[config.mk]
export PLATFORM = asap7
export DESIGN_NAME = reservation_station
export DESIGN_NICKNAME = d
export VERILOG_FILES = /design/src/rtl/reservation_station.sv
export SDC_FILE = /design/constraint.sdc
export NUM_CORES = 1
export LEC_CHECK = 0
export ABC_CLOCK_PERIOD_IN_PS = 765
export CAP_MARGIN = 15
export CORE_ASPECT_RATIO = 2
export CORE_MARGIN = 2
export CORE_UTILIZATION = 45
export CORNER = TC
export DETAILED_ROUTE_END_ITERATION = 12
export DONT_BUFFER_PORTS = 1
export HOLD_SLACK_MARGIN = 2.0
export SYNTH_ARGS = -nofsm -noshare
export SYNTH_HDL_FRONTEND = slang
export SYNTH_SLANG_ARGS = --single-unit
[constraint.sdc]
# times in ps, capacitances in fF
create_clock -name i_clk -period 765 [get_ports i_clk]
set_clock_uncertainty 10 [all_clocks]
set_input_delay 153 -clock i_clk [delete_from_list [all_inputs] [get_ports i_clk]]
set_output_delay 153 -clock i_clk [all_outputs]
set_load 2 [all_outputs]
[src/rtl/reservation_station.sv]
// Reservation station: buffers dispatched instructions, snoops the result bus for
// missing operands and issues the lowest-index ready entry to its execution unit.
module reservation_station #(
    parameter int RS_ID_WIDTH  = 5,
    parameter int RS_OFFSET    = 1,
    parameter int RS_DEPTH     = 4,
    parameter int OPERANDS     = 2,
    parameter int DECODE_WIDTH = 64
) (
    input  logic                            i_clk,
    input  logic                            i_rst,
    input  logic                            i_flush,
    input  logic                            i_input_valid,
    output logic                            o_input_ready,
    input  logic [DECODE_WIDTH-1:0]         i_input_decode,
    input  logic [OPERANDS*32-1:0]          i_op_value,
    input  logic [OPERANDS-1:0]             i_op_present,
    input  logic [OPERANDS*RS_ID_WIDTH-1:0] i_op_rs_id,
    output logic [RS_ID_WIDTH-1:0]          o_id,
    input  logic                            i_result_valid,
    input  logic [RS_ID_WIDTH-1:0]          i_result_rs_id,
    input  logic [31:0]                     i_result_value,
    output logic                            o_output_valid,
    input  logic                            i_output_ready,
    output logic [DECODE_WIDTH-1:0]         o_output_decode,
    output logic [OPERANDS*32-1:0]          o_output_operands,
    output logic [RS_ID_WIDTH-1:0]          o_output_rs_id
);

    localparam int IDX_W = (RS_DEPTH > 1) ? $clog2(RS_DEPTH) : 1;

    logic [RS_DEPTH-1:0]     r_busy;
    logic [DECODE_WIDTH-1:0] r_decode  [RS_DEPTH];
    logic [OPERANDS-1:0]     r_present [RS_DEPTH];
    logic [31:0]             r_value   [RS_DEPTH][OPERANDS];
    logic [RS_ID_WIDTH-1:0]  r_tag     [RS_DEPTH][OPERANDS];
    logic                    r_hold_valid;
    logic [IDX_W-1:0]        r_hold_idx;

    logic                    w_free_valid;
    logic [IDX_W-1:0]        w_free_idx;
    logic [RS_DEPTH-1:0]     w_ready_vec;
    logic                    w_scan_valid;
    logic [IDX_W-1:0]        w_scan_idx;
    logic                    w_issue_valid;
    logic [IDX_W-1:0]        w_issue_idx;
    logic                    w_dispatch;
    logic                    w_issue_accept;

    // Descending scan so the lowest-index candidate is the last one written.
    always_comb begin
        w_free_valid = 1'b0;
        w_free_idx   = '0;
        w_scan_valid = 1'b0;
        w_scan_idx   = '0;
        w_ready_vec  = '0;
        for (int i = RS_DEPTH - 1; i >= 0; i--) begin
            w_ready_vec[i] = r_busy[i] && (&r_present[i]);
            if (!r_busy[i]) begin
                w_free_valid = 1'b1;
                w_free_idx   = IDX_W'(i);
            end
            if (w_ready_vec[i]) begin
                w_scan_valid = 1'b1;
                w_scan_idx   = IDX_W'(i);
            end
        end
    end

    always_comb begin
        if (r_hold_valid) begin
            w_issue_valid = w_ready_vec[r_hold_idx];
            w_issue_idx   = r_hold_idx;
        end else begin
            w_issue_valid = w_scan_valid;
            w_issue_idx   = w_scan_idx;
        end
    end

    assign w_dispatch     = i_input_valid && w_free_valid;
    assign w_issue_accept = w_issue_valid && i_output_ready;

    assign o_input_ready  = w_free_valid;
    assign o_id           = w_free_valid ? (RS_ID_WIDTH'(RS_OFFSET) + RS_ID_WIDTH'(w_free_idx)) : '0;
    assign o_output_valid = w_issue_valid;
    assign o_output_rs_id = w_issue_valid ? (RS_ID_WIDTH'(RS_OFFSET) + RS_ID_WIDTH'(w_issue_idx)) : '0;

    always_comb begin
        o_output_decode   = '0;
        o_output_operands = '0;
        if (w_issue_valid) begin
            o_output_decode = r_decode[w_issue_idx];
            for (int k = 0; k < OPERANDS; k++) begin
                o_output_operands[k*32 +: 32] = r_value[w_issue_idx][k];
            end
        end
    end

    // Flush wins over a same-cycle dispatch or issue; the hold keeps a stalled issue pinned.
    always_ff @(posedge i_clk) begin
        if (i_rst || i_flush) begin
            r_busy       <= '0;
            r_hold_valid <= 1'b0;
            r_hold_idx   <= '0;
        end else begin
            if (w_issue_accept) begin
                r_busy[w_issue_idx] <= 1'b0;
            end
            if (w_dispatch) begin
                r_busy[w_free_idx] <= 1'b1;
            end
            r_hold_valid <= w_issue_valid && !i_output_ready;
            r_hold_idx   <= w_issue_idx;
        end
    end

    always_ff @(posedge i_clk) begin
        for (int i = 0; i < RS_DEPTH; i++) begin
            for (int k = 0; k < OPERANDS; k++) begin
                if (r_busy[i] && !r_present[i][k] && i_result_valid &&
                    (r_tag[i][k] == i_result_rs_id)) begin
                    r_value[i][k]   <= i_result_value;
                    r_present[i][k] <= 1'b1;
                end
            end
        end
        if (w_dispatch) begin
            r_decode[w_free_idx] <= i_input_decode;
            for (int k = 0; k < OPERANDS; k++) begin
                r_tag[w_free_idx][k] <= i_op_rs_id[k*RS_ID_WIDTH +: RS_ID_WIDTH];
                if (i_op_present[k]) begin
                    r_value[w_free_idx][k]   <= i_op_value[k*32 +: 32];
                    r_present[w_free_idx][k] <= 1'b1;
                end else if (i_result_valid &&
                             (i_op_rs_id[k*RS_ID_WIDTH +: RS_ID_WIDTH] == i_result_rs_id)) begin
                    r_value[w_free_idx][k]   <= i_result_value;
                    r_present[w_free_idx][k] <= 1'b1;
                end else begin
                    r_value[w_free_idx][k]   <= i_op_value[k*32 +: 32];
                    r_present[w_free_idx][k] <= 1'b0;
                end
            end
        end
    end

endmodule

Word level (Yosys, flattened, before mapping)
Memory sizes are Yosys's and may differ from the RTL's.
Cells that the tools add are included.

word-level totals
  register bits after elaboration = 7
  memory bits (writable) = 560
  bits of input ports = 183
  memories = 4

memory list
  name       depth  width  rd ports  clocked after memory_dff  wr ports  RTL line  text
  r_decode   4      64     1         0                         1         33        logic [DECODE_WIDTH-1:0] r_decode [RS_DEPTH];
  r_value    4      64     1         0                         5         35        logic [31:0] r_value [RS_DEPTH][OPERANDS];
  r_tag      4      10     4         0                         1         36        logic [RS_ID_WIDTH-1:0] r_tag [RS_DEPTH][OPERANDS];
  r_present  4      2      4         0                         5         34        logic [OPERANDS-1:0] r_present [RS_DEPTH];

cells by class
  $add $sub $neg = 2
  order comparisons = 5
  equal/unequal tests = 10
  mux-type cells = 79
  bitwise logic cells = 11
  reduce and logical (&&, ||, !) cells = 49

operator list
  operator                                                                      number
  32-bit two-way mux                                                            4
  64-bit two-way mux                                                            2
  1-bit two-way mux                                                             56
  5-bit equality test                                                           10
  1-bit logical AND                                                             35
  2-bit two-way mux                                                             9
  4-bit two-way mux                                                             3
  1-bit logical NOT                                                             9
  2-bit by 3-bit less-than comparator with 1-bit output, second input constant  3
  1-bit OR                                                                      8
  2-bit AND reduction                                                           4
  1-bit by 2-bit adder with 3-bit output, first input constant                  2
  3-bit two-way mux                                                             2
  4-bit bitwise AND                                                             1
  1-bit demux with 2-bit select                                                 2
  2-bit by 1-bit >= comparator with 1-bit output, second input constant         2
  4-bit inverter                                                                1
  4-bit OR                                                                      1
  1-bit binary-select mux with 2-bit select                                     1
  1-bit logical OR                                                              1

Longest topological paths before layout
Gate-level depths: netlist of the first run.
An unclocked memory read counts as a cell.

  depth in word-level cells = 18
  gate-level depth with buffers = 9

Worst setup path after synthesis of the first run
Ideal clock, no wire load.

  kind = register to output
  start point = reg r_busy[0]
  end point = out o_output_decode[53]
  arrival = 293.1 ps
  setup slack = 308.9 ps
  stages on the path, launching flop included = 9
  path buffers = 3
  cells stage by stage = DFFHQNx1 -> BUFx3 -> OA33x2 -> NAND2x1 -> OA21x2 -> AND3x1 -> BUFx3 -> BUFx2 -> AO33x2

on the way
  longest elaborated chain between the ends = 5
  elaborated cells between the ends (all ways) = 9

RTL lines
  element                                                                                RTL line  text
  start, declared                                                                        32        logic [RS_DEPTH-1:0] r_busy;
  start signal, assigned                                                                 102       r_busy <= '0;
  start signal, assigned by index                                                        107       r_busy[w_issue_idx] <= 1'b0;
  start signal, assigned by index                                                        110       r_busy[w_free_idx] <= 1'b1;
  1-bit logical AND (*)                                                                  58        w_ready_vec[i] = r_busy[i] && (&r_present[i]);
  2-bit two-way mux / 1-bit binary-select mux with 2-bit select (equally long branches)  63, 72
  2-bit two-way mux / 1-bit two-way mux (equally long branches)                          71, 72
  memory read 4 x 64 bit / 1-bit two-way mux (equally long branches)                     -
  64-bit two-way mux (*)                                                                 91        if (w_issue_valid) begin
  end, declared                                                                          25        output logic [DECODE_WIDTH-1:0] o_output_decode,

Mark *: on every way between the ends. The rest lies on a longest branch, timed or not. The select of a mux whose other input is x is not followed.

Worst setup path in the final report of the first run
  start point = reg r_busy[2]
  end point = out o_output_decode[46]

on the way
  longest elaborated chain between the ends = 7
  elaborated cells between the ends (all ways) = 13

RTL lines
  element                          RTL line  text
  1-bit logical AND (*)            58
  2-bit two-way mux (3 in series)  63        if (w_ready_vec[i]) begin
  2-bit two-way mux                71        if (r_hold_valid) begin
  memory read 4 x 64 bit           -
  64-bit two-way mux (*)           91

Marked as above.

==> results of run 1 <==
==> Yosys cell counts (27+ instances only) <==
cell	instances	area, um^2
INVx1	274	12.0
DFFHQNx1	567	165
AO222x2	224	39.2
AO32x1	34	3.97
AO33x2	128	18.7
NOR2x1	292	25.5
BUFx6f	34	4.96
BUFx4f	27	3.15
BUFx3	40	3.50
NAND2x1	537	47.0
AO21x1	324	28.3
BUFx2	146	10.6
==> path summary, 6_finish.rpt <==
| kind | depth (start not counted) | slack, ps | from | to |
|---|---|---|---|---|
| max reg2reg | 6 | 305 | r_busy[0] | r_decode[2][48] |
| max | 7 | 37 | r_busy[2] | o_output_decode[46] |
| min | 1 | 40 | i_input_decode[43] | r_decode[1][43] |
| min reg2reg | 2 | 59 | r_decode[0][33] | r_decode[0][33] |
==> metal layers <==
metal | up-vias | track usage (%) | share of wire (%)
M7 | - | 0 | 0
M6 | 2 | 0 | 0.0099
M5 | 6 | 2.22 | 3.3
M4 | 236 | 5.46 | 15
M2 | 14200 | 20.5 | 33
M1 | 9494 | - | -
M3 | 1957 | 21.9 | 49
==> metrics by stage <==
| stage | total power [mW] | setup slack [ps] | utilization (%) |
|---|---|---|---|
| 2_1_floorplan | 1.37 | 309 | - |
| 3_3_place_gp | 1.39 | 206 | 44.4 |
| 3_5_place_dp | 1.40 | 197 | 44.4 |
| 4_1_cts | 1.99 | 79.7 | 45.8 |
| 5_1_grt | 2.03 | 28.7 | 46.1 |
| 6_report | 1.98 | 36.9 | 46.1 |
==> where the power goes <==
group	switching (mW)	internal, mW	total, mW
sequential	0.0768	1.02	1.10
clock	0.312	0.303	0.615
combinational	0.112	0.155	0.267
total	0.501	1.48	1.98
==> state kept, by name (all words and copies together), names as in the netlist <==
signal / count
r_decode: 256
r_value: 256
r_tag: 40
r_present: 8
r_busy: 4
r_hold_idx: 2
r_hold_valid: 1
==> worst max-delay path: cells and delay by family (launching register included) <==
family                 cells  cell delay, ps
flip-flops                 1              82
AO/OA/AOI/OAI              3             120
AND/OR/NAND/NOR            2              90
buffers and inverters      2              89
==> area by class of cell <==
| type | count | area, um^2 |
|---|---|---|
| Multi-Input combinational cell | 1701 | 184 |
| Inverter | 274 | 12.0 |
| Sequential cell | 567 | 165 |
| Clock inverter | 7 | 1.34 |
| Tap cell | 304 | 8.86 |
| Tie cell | 4 | 0.175 |
| Fill cell | 3946 | 456 |
| Clock buffer | 43 | 10.9 |
| Timing Repair Buffer | 48 | 6.71 |
==> cells by family after synthesis <==
family	after synthesis	synth area share, %
AOI/OAI and AO/OA	748	24.8
and+or+nand+nor	904	21.0
xor gates and xnor gates	49	2.05
other	1	0.0114
DFF	567	43.1
buffers and inverters	523	9.06
==> impl_metrics.yaml, run 1 <==
die:
  initial_utilization_pct: 45.4
  placementRows: 152
  pin_count: 323
  die_h_um: 45.3
  dieArea_um2: 1120
  die_x_um: 24.6
  core_area_um2: 844
layout:
  final_cell_mix: "DFFHQNx1, NAND2x1, AO21x1"
  drive_gt1_share_pct: 20.7
  design_area_um2: 389
  layout_commonest_cell: "DFFHQNx1"
  layoutNonFillerInstCount: 2948
  finalNetCount: 2807
  area_growth_pct: 1.36
  antenna_cells: 0
place:
  place_congestion: 0.578
  dp_hpwl_um: 6520
  dp_cells: 2894
  postPlaceCellArea_um2: 375
  numPortBuffers: 0
clocking:
  cts_tree: "done"
  cts_resized: 0
  cts_setup_buffers: 0
  clk_pin_slew_worst_paths_ps: 20
  numClockSinks: 567
  cts_buffer_depth: 3
  cts.htree.levels: 1
  cts_buffers: 28
  clk_latency_ps: 106
  ctsRootBufferMaster: "BUFx8"
  holdBufCountCts: 0
power:
  ir_drop_mv: 2.79
  leakagePower_nw: 342
  power_density_nw_per_um2: 5090
timing:
  fmax_mhz: 1370
  finalSetupViolCount: 0
  layout_min_cycle_time_ps: 728
  timing.setup.tns_ps: 0
  worst_slew_pin_slew_ps: 286
  finalHoldViolCount: 0
  holdWs_ps: 40.0
  report.final.slew_viol_count: 0
  fin_crit_sh_pct: 95.2
  slew_headroom_pct: 10.5
  grt_setup_unrepaired: "no"
route:
  wl_m3_um: 4990
  drtPass1Iterations: 4
  vias: 25900
  wl_m4_um: 1520
  vias_per_cell: 8.80
  wl_m2_um: 3300
  drcViolationCount: 0
  finalWirelength_um: 10200
  ant_nets: 0
  drt_iter0_markers: 922
  wl_per_cell_um: 3.44
synth:
  synth_area_per_cell_um2: 0.137
  synth-async-reset-ratio_pct: 0
  synth_cells: 2792
  ys_warn_count: 1
  syn_area_um2: 384
  yosysUniqueCellTypes: 38
  ys_ff_latch: 567
  seq_area_frac_synth_pct: 43.1
  synth_ff_type: "DFFHQNx1"
critical_path:
  cp.required_ps: 602
  crit_path_max_fanout: 50
  path_cells: "OR3x1 > AO32x1 > AO21x2 > BUFx6f > BUFx24 > NAND2x1 > AO33x2"
  max_stage_delay_ps: 82
  endpoint_kind: "output port"
  crit_type: "reg -> out"
  cp_slowest_cell: "DFFHQNx1"
  worst_ep_arrival_time_ps: 565
  startpoint_type: "flop"
global_routing:
  track_usage_pct: 10.3
  grt_max_degree: 117
  grt_pass1_wl_um: 14500
  grt_pass1_vias: 23500
  overflow: 0
flow_run:
  maxCapViolCount: 0
min_path:
  hp-class: "in -> reg"
outcome:
  status: "complete, no violations"
(Power assumes the default switching activity.)
==> run 2, diff against run 1 <==
SETUP_SLACK_MARGIN = 50.0   (was unset)
==> run 2 against run 1 <==
Routed wire length grew 0.20%. Register-to-register slack is essentially flat. Worst setup slack improved by 36 ps. Count of clock-buffer cells in the layout did not move. Combinational power about the same. Core utilization up 0.061 points. Sequential share of layout area decreased by 0.052 points. Via count fell by 0.16%.
==> impl_metrics.yaml, run 2 (same netlist as run 1, synthesis figures left out) <==
outcome:
  status: "complete, no violations"
layout:
  top_regs: "r_decode x256, r_value x256, r_tag x40"
  final_cell_mix: "DFFHQNx1, NAND2x1, AO21x1"
  design_area_um2: 389
  layout_commonest_cell: "DFFHQNx1"
  seq_area_um2: 165
  fillers: 3947
  drive_gt1_share_pct: 20.8
  area_growth_pct: 1.49
  finalNetCount: 2810
  antenna_cells: 0
  multi_input_comb_area_um2: 184
clocking:
  numClockSinks: 567
  cts_buffers: 28
  cts.htree.levels: 1
  cts_buffer_depth: 3
  cts_tree: "done"
  clk_latency_ps: 106
  ctsRootBufferMaster: "BUFx8"
  holdBufCountCts: 0
  clk_pin_slew_worst_paths_ps: 20
global_routing:
  grt_pass1_wl_um: 14500
  grt_pass1_vias: 23500
  track_usage_pct: 10.3
  grt_max_degree: 117
  overflow: 0
route:
  drtPass1Iterations: 4
  wl_m2_um: 3330
  drt_iter0_markers: 909
  drcViolationCount: 0
  wl_per_cell_um: 3.45
  vias: 25900
  wl_m3_um: 4990
  ant_nets: 0
  wl_m4_um: 1510
  highest_layer: "M5"
  vias_per_cell: 8.77
  finalWirelength_um: 10200
min_path:
  hp-class: "in -> reg"
  worstHoldStart: "i_input_decode[45]"
timing:
  grt_setup_unrepaired: "no"
  finalSetupViolCount: 0
  worst_slew_pin_slew_ps: 288
  layout_min_cycle_time_ps: 692
  setup_ws_ps: 72.5
  slew_headroom_pct: 9.99
  finalHoldViolCount: 0
  fin_crit_sh_pct: 90.5
  fmax_mhz: 1440
  report.final.slew_viol_count: 0
  timing.setup.tns_ps: 0
flow_run:
  maxCapViolCount: 0
die:
  placementRows: 152
  die_h_um: 45.3
  core_area_um2: 844
  initial_utilization_pct: 45.4
  die_x_um: 24.6
  dieArea_um2: 1120
  pin_count: 323
critical_path:
  endpoint_kind: "output port"
  r2r-start: "r_busy[0]"
  worst_ep_arrival_time_ps: 529
  crit_path_max_fanout: 37
  cp.required_ps: 602
  crit_type: "reg -> out"
  startpoint_type: "flop"
  crit_start: "r_busy[2]"
power:
  power_density_nw_per_um2: 5090
  leakagePower_nw: 344
  ir_drop_mv: 2.77
place:
  numPortBuffers: 0
  dp_hpwl_um: 6520
  place_congestion: 0.578
  dpl_worst_slack_ps: 197
  postPlaceCellArea_um2: 375
run 2: cell count changes in the layout (fill, tap and decap cells not counted):
| cell | delta |
|---|---|
| DFFHQNx1 | -1 |
| BUFx16f | +1 |
| BUFx3 | +2 |
| DFFHQNx2 | +1 |
run 2: layer usage:
layer	global-route usage [%]	vias to the layer above
M6	0	0
M5	2.22	0
M4	5.46	242
M7	0	-
M2	20.5	14200
M1	-	9501
M3	21.9	1925
run 2: where the power goes:
part	switching, mW	internal, mW
combinational	0.112	0.155
clock	0.312	0.303
sequential	0.0767	1.02
run 2: path summary, 6_finish.rpt:
kind                            depth (start not counted)  slack, ps             endpoint
worst max-delay path                                    7         73  o_output_decode[46]
worst min-delay path                                    1         39      r_decode[3][45]
worst max register to register                          6        305      r_decode[2][48]
worst min register to register                          2         59          r_tag[0][1]
run 2: final cells by class:
| type | instances | area share, % |
|---|---|---|
| Inverter | 274 | 3.08 |
| Sequential cell | 567 | 42.5 |
| Multi-Input combinational cell | 1701 | 47.1 |
| Timing Repair Buffer | 51 | 1.85 |
| Clock buffer | 43 | 2.81 |
| Tap cell | 304 | 2.28 |
| Clock inverter | 7 | 0.345 |
| Tie cell | 4 | 0.0449 |
run 2: repair_timing:
action,in CTS,in global routing
resized for setup,0,1
setup buffers,0,2
setup endpoints to repair,0,21
endpoints found under the hold margin,0,0
run 2: through the flow:
step / util (%) / total power [mW] / hold slack, ps / instances
3_3_place_gp: 44.4 / 1.39 / 57.9 / 2894
4_1_cts: 45.8 / 1.99 / 29.1 / 2944
6_report: 46.1 / 1.98 / 39.2 / 2951
2_1_floorplan: - / 1.37 / 56.5 / 2795
3_5_place_dp: 44.4 / 1.40 / 58.1 / 2894
5_1_grt: 46.1 / 2.03 / 30.3 / 2951
run 2: worst max-delay path: stages, from the launching register on:
cell      delay [ps]
DFFHQNx2          81
OR3x1             48
AO32x1            41
AO21x2            36
BUFx6f            30
BUFx24            58
NAND2x1           29
AO33x2            40
==> run 3, diff against run 2 <==
CELL_PAD_IN_SITES_DETAIL_PLACEMENT = 1   (was unset)
CELL_PAD_IN_SITES_GLOBAL_PLACEMENT = 1   (was unset)
PLACE_DENSITY_LB_ADDON = 0.1   (was unset)
==> run 3 against run 2 <==
Critical path depth is the same. Core utilization is essentially flat. Cell count is essentially flat. Critical path type unchanged. Largest cell class unchanged. Largest power group unchanged.
==> impl_metrics.yaml, run 3 (same netlist as run 1, synthesis figures left out) <==
outcome:
  status: "complete, no violations"
route:
  drcViolationCount: 0
  drtPass1Iterations: 4
  wl_per_cell_um: 3.61
  vias_per_cell: 8.85
  finalWirelength_um: 10600
  ant_nets: 0
  drt_iter0_markers: 881
  vias: 26100
layout:
  top_regs: "r_decode x256, r_value x256, r_tag x40"
  fillers: 4954
  antenna_cells: 0
  finalNetCount: 2809
  drive_gt1_share_pct: 20.9
  multi_input_comb_area_um2: 184
  layout_commonest_cell: "DFFHQNx1"
  area_growth_pct: 1.55
  final_cell_mix: "DFFHQNx1, NAND2x1, AO21x1"
  seq_area_um2: 165
clocking:
  cts_tree: "done"
  cts_buffers: 28
  clk_latency_ps: 105
  ctsRootBufferMaster: "BUFx8"
  clk_pin_slew_worst_paths_ps: 21
  cts_buffer_depth: 3
  holdBufCountCts: 0
  numClockSinks: 567
  cts.htree.levels: 1
power:
  power_density_nw_per_um2: 5180
  leakagePower_nw: 343
  ir_drop_mv: 2.95
die:
  die_h_um: 45.3
  placementRows: 152
  core_area_um2: 844
  pin_count: 323
  die_x_um: 24.6
  initial_utilization_pct: 45.4
  dieArea_um2: 1120
critical_path:
  cp_slowest_cell: "DFFHQNx2"
  max_stage_delay_ps: 81
  crit_type: "reg -> out"
  cp.required_ps: 602
  endpoint_kind: "output port"
  worst_ep_arrival_time_ps: 520
  crit_path_max_fanout: 63
  path_cells: "OR3x1 > AO32x1 > AO21x2 > BUFx10 > BUFx24 > NAND2x1 > AO33x2"
  startpoint_type: "flop"
place:
  numPortBuffers: 0
  dp_hpwl_um: 6990
  place_congestion: 0.579
timing:
  fin_crit_sh_pct: 89.3
  grt_setup_unrepaired: "no"
  finalHoldViolCount: 0
  slew_headroom_pct: 18.2
  layout_min_cycle_time_ps: 683
  timing.setup.tns_ps: 0
  holdWs_ps: 40.1
  worst_slew_pin_slew_ps: 262
  fmax_mhz: 1460
  finalSetupViolCount: 0
  report.final.slew_viol_count: 0
flow_run:
  maxCapViolCount: 0
global_routing:
  grt_pass1_wl_um: 15300
  overflow: 0
  track_usage_pct: 10.9
  grt_pass1_vias: 24800
  grt_max_degree: 151
min_path:
  hp-class: "in -> reg"
-- run 3: area by class of cell --
type,instances,area share [%]
clock buffers,43,3.06
clock inverters,9,0.333
inverters,274,3.08
multi-input cells,1701,47.1
flip-flops and latches,567,42.4
well taps,304,2.28
tie cells,4,0.0449
repair buffers,50,1.65
-- run 3: timing repair --
action,in CTS,in global routing
resized for setup,0,2
setup buffers,0,5
hold endpoints to repair,0,0
endpoints found under the setup margin,0,42
-- run 3: per-layer routing --
| metal | global-route usage, % | part of all wire, % | routed length, um | vias up |
|---|---|---|---|---|
| M7 | 0 | 0 | 0 | - |
| M6 | 0 | 0 | 0 | 0 |
| M5 | 2.66 | 3.8 | 405 | 6 |
| M4 | 5.87 | 14 | 1440 | 260 |
| M3 | 23.3 | 50 | 5280 | 1686 |
| M2 | 21.0 | 33 | 3520 | 14700 |
| M1 | - | - | - | 9501 |
-- run 3: through the flow --
stage                     utilization (%)  setup WS (ps)  instances  total power, mW  instance area, um^2
after floorplan                         -            309       2795             1.37                  384
after global placement               44.4            191       2892             1.39                  375
after detailed placement             44.4            185       2892             1.40                  375
after CTS                            45.9           72.6       2944             2.03                  388
after global routing                 46.1           61.2       2952             2.07                  390
final                                46.1           81.6       2952             2.02                  390
-- run 3: worst paths after layout --
kind	startpoint	to	cells past startpoint	slack [ps]
worst max-delay path	r_busy[2]	o_output_decode[13]	7	82
worst max register to register	r_busy[0]	r_decode[2][11]	5	271
worst min-delay path	i_input_decode[2]	r_decode[1][2]	1	40
worst min register to register	r_decode[2][30]	r_decode[2][30]	2	58
-- run 3: report_power, final --
group	total (mW)	leakage, nW	switching [mW]	internal (mW)
Clock	0.652	19.6	0.318	0.335
Sequential	1.10	127	0.0782	1.02
Combinational	0.267	197	0.113	0.154
-- run 3: critical path, delay by kind of cell (launching register included) --
kind                   cells  cell delay (ps)
AO/OA/AOI/OAI              3              120
AND/OR/NAND/NOR            2               85
flip-flops                 1               81
buffers and inverters      2               69
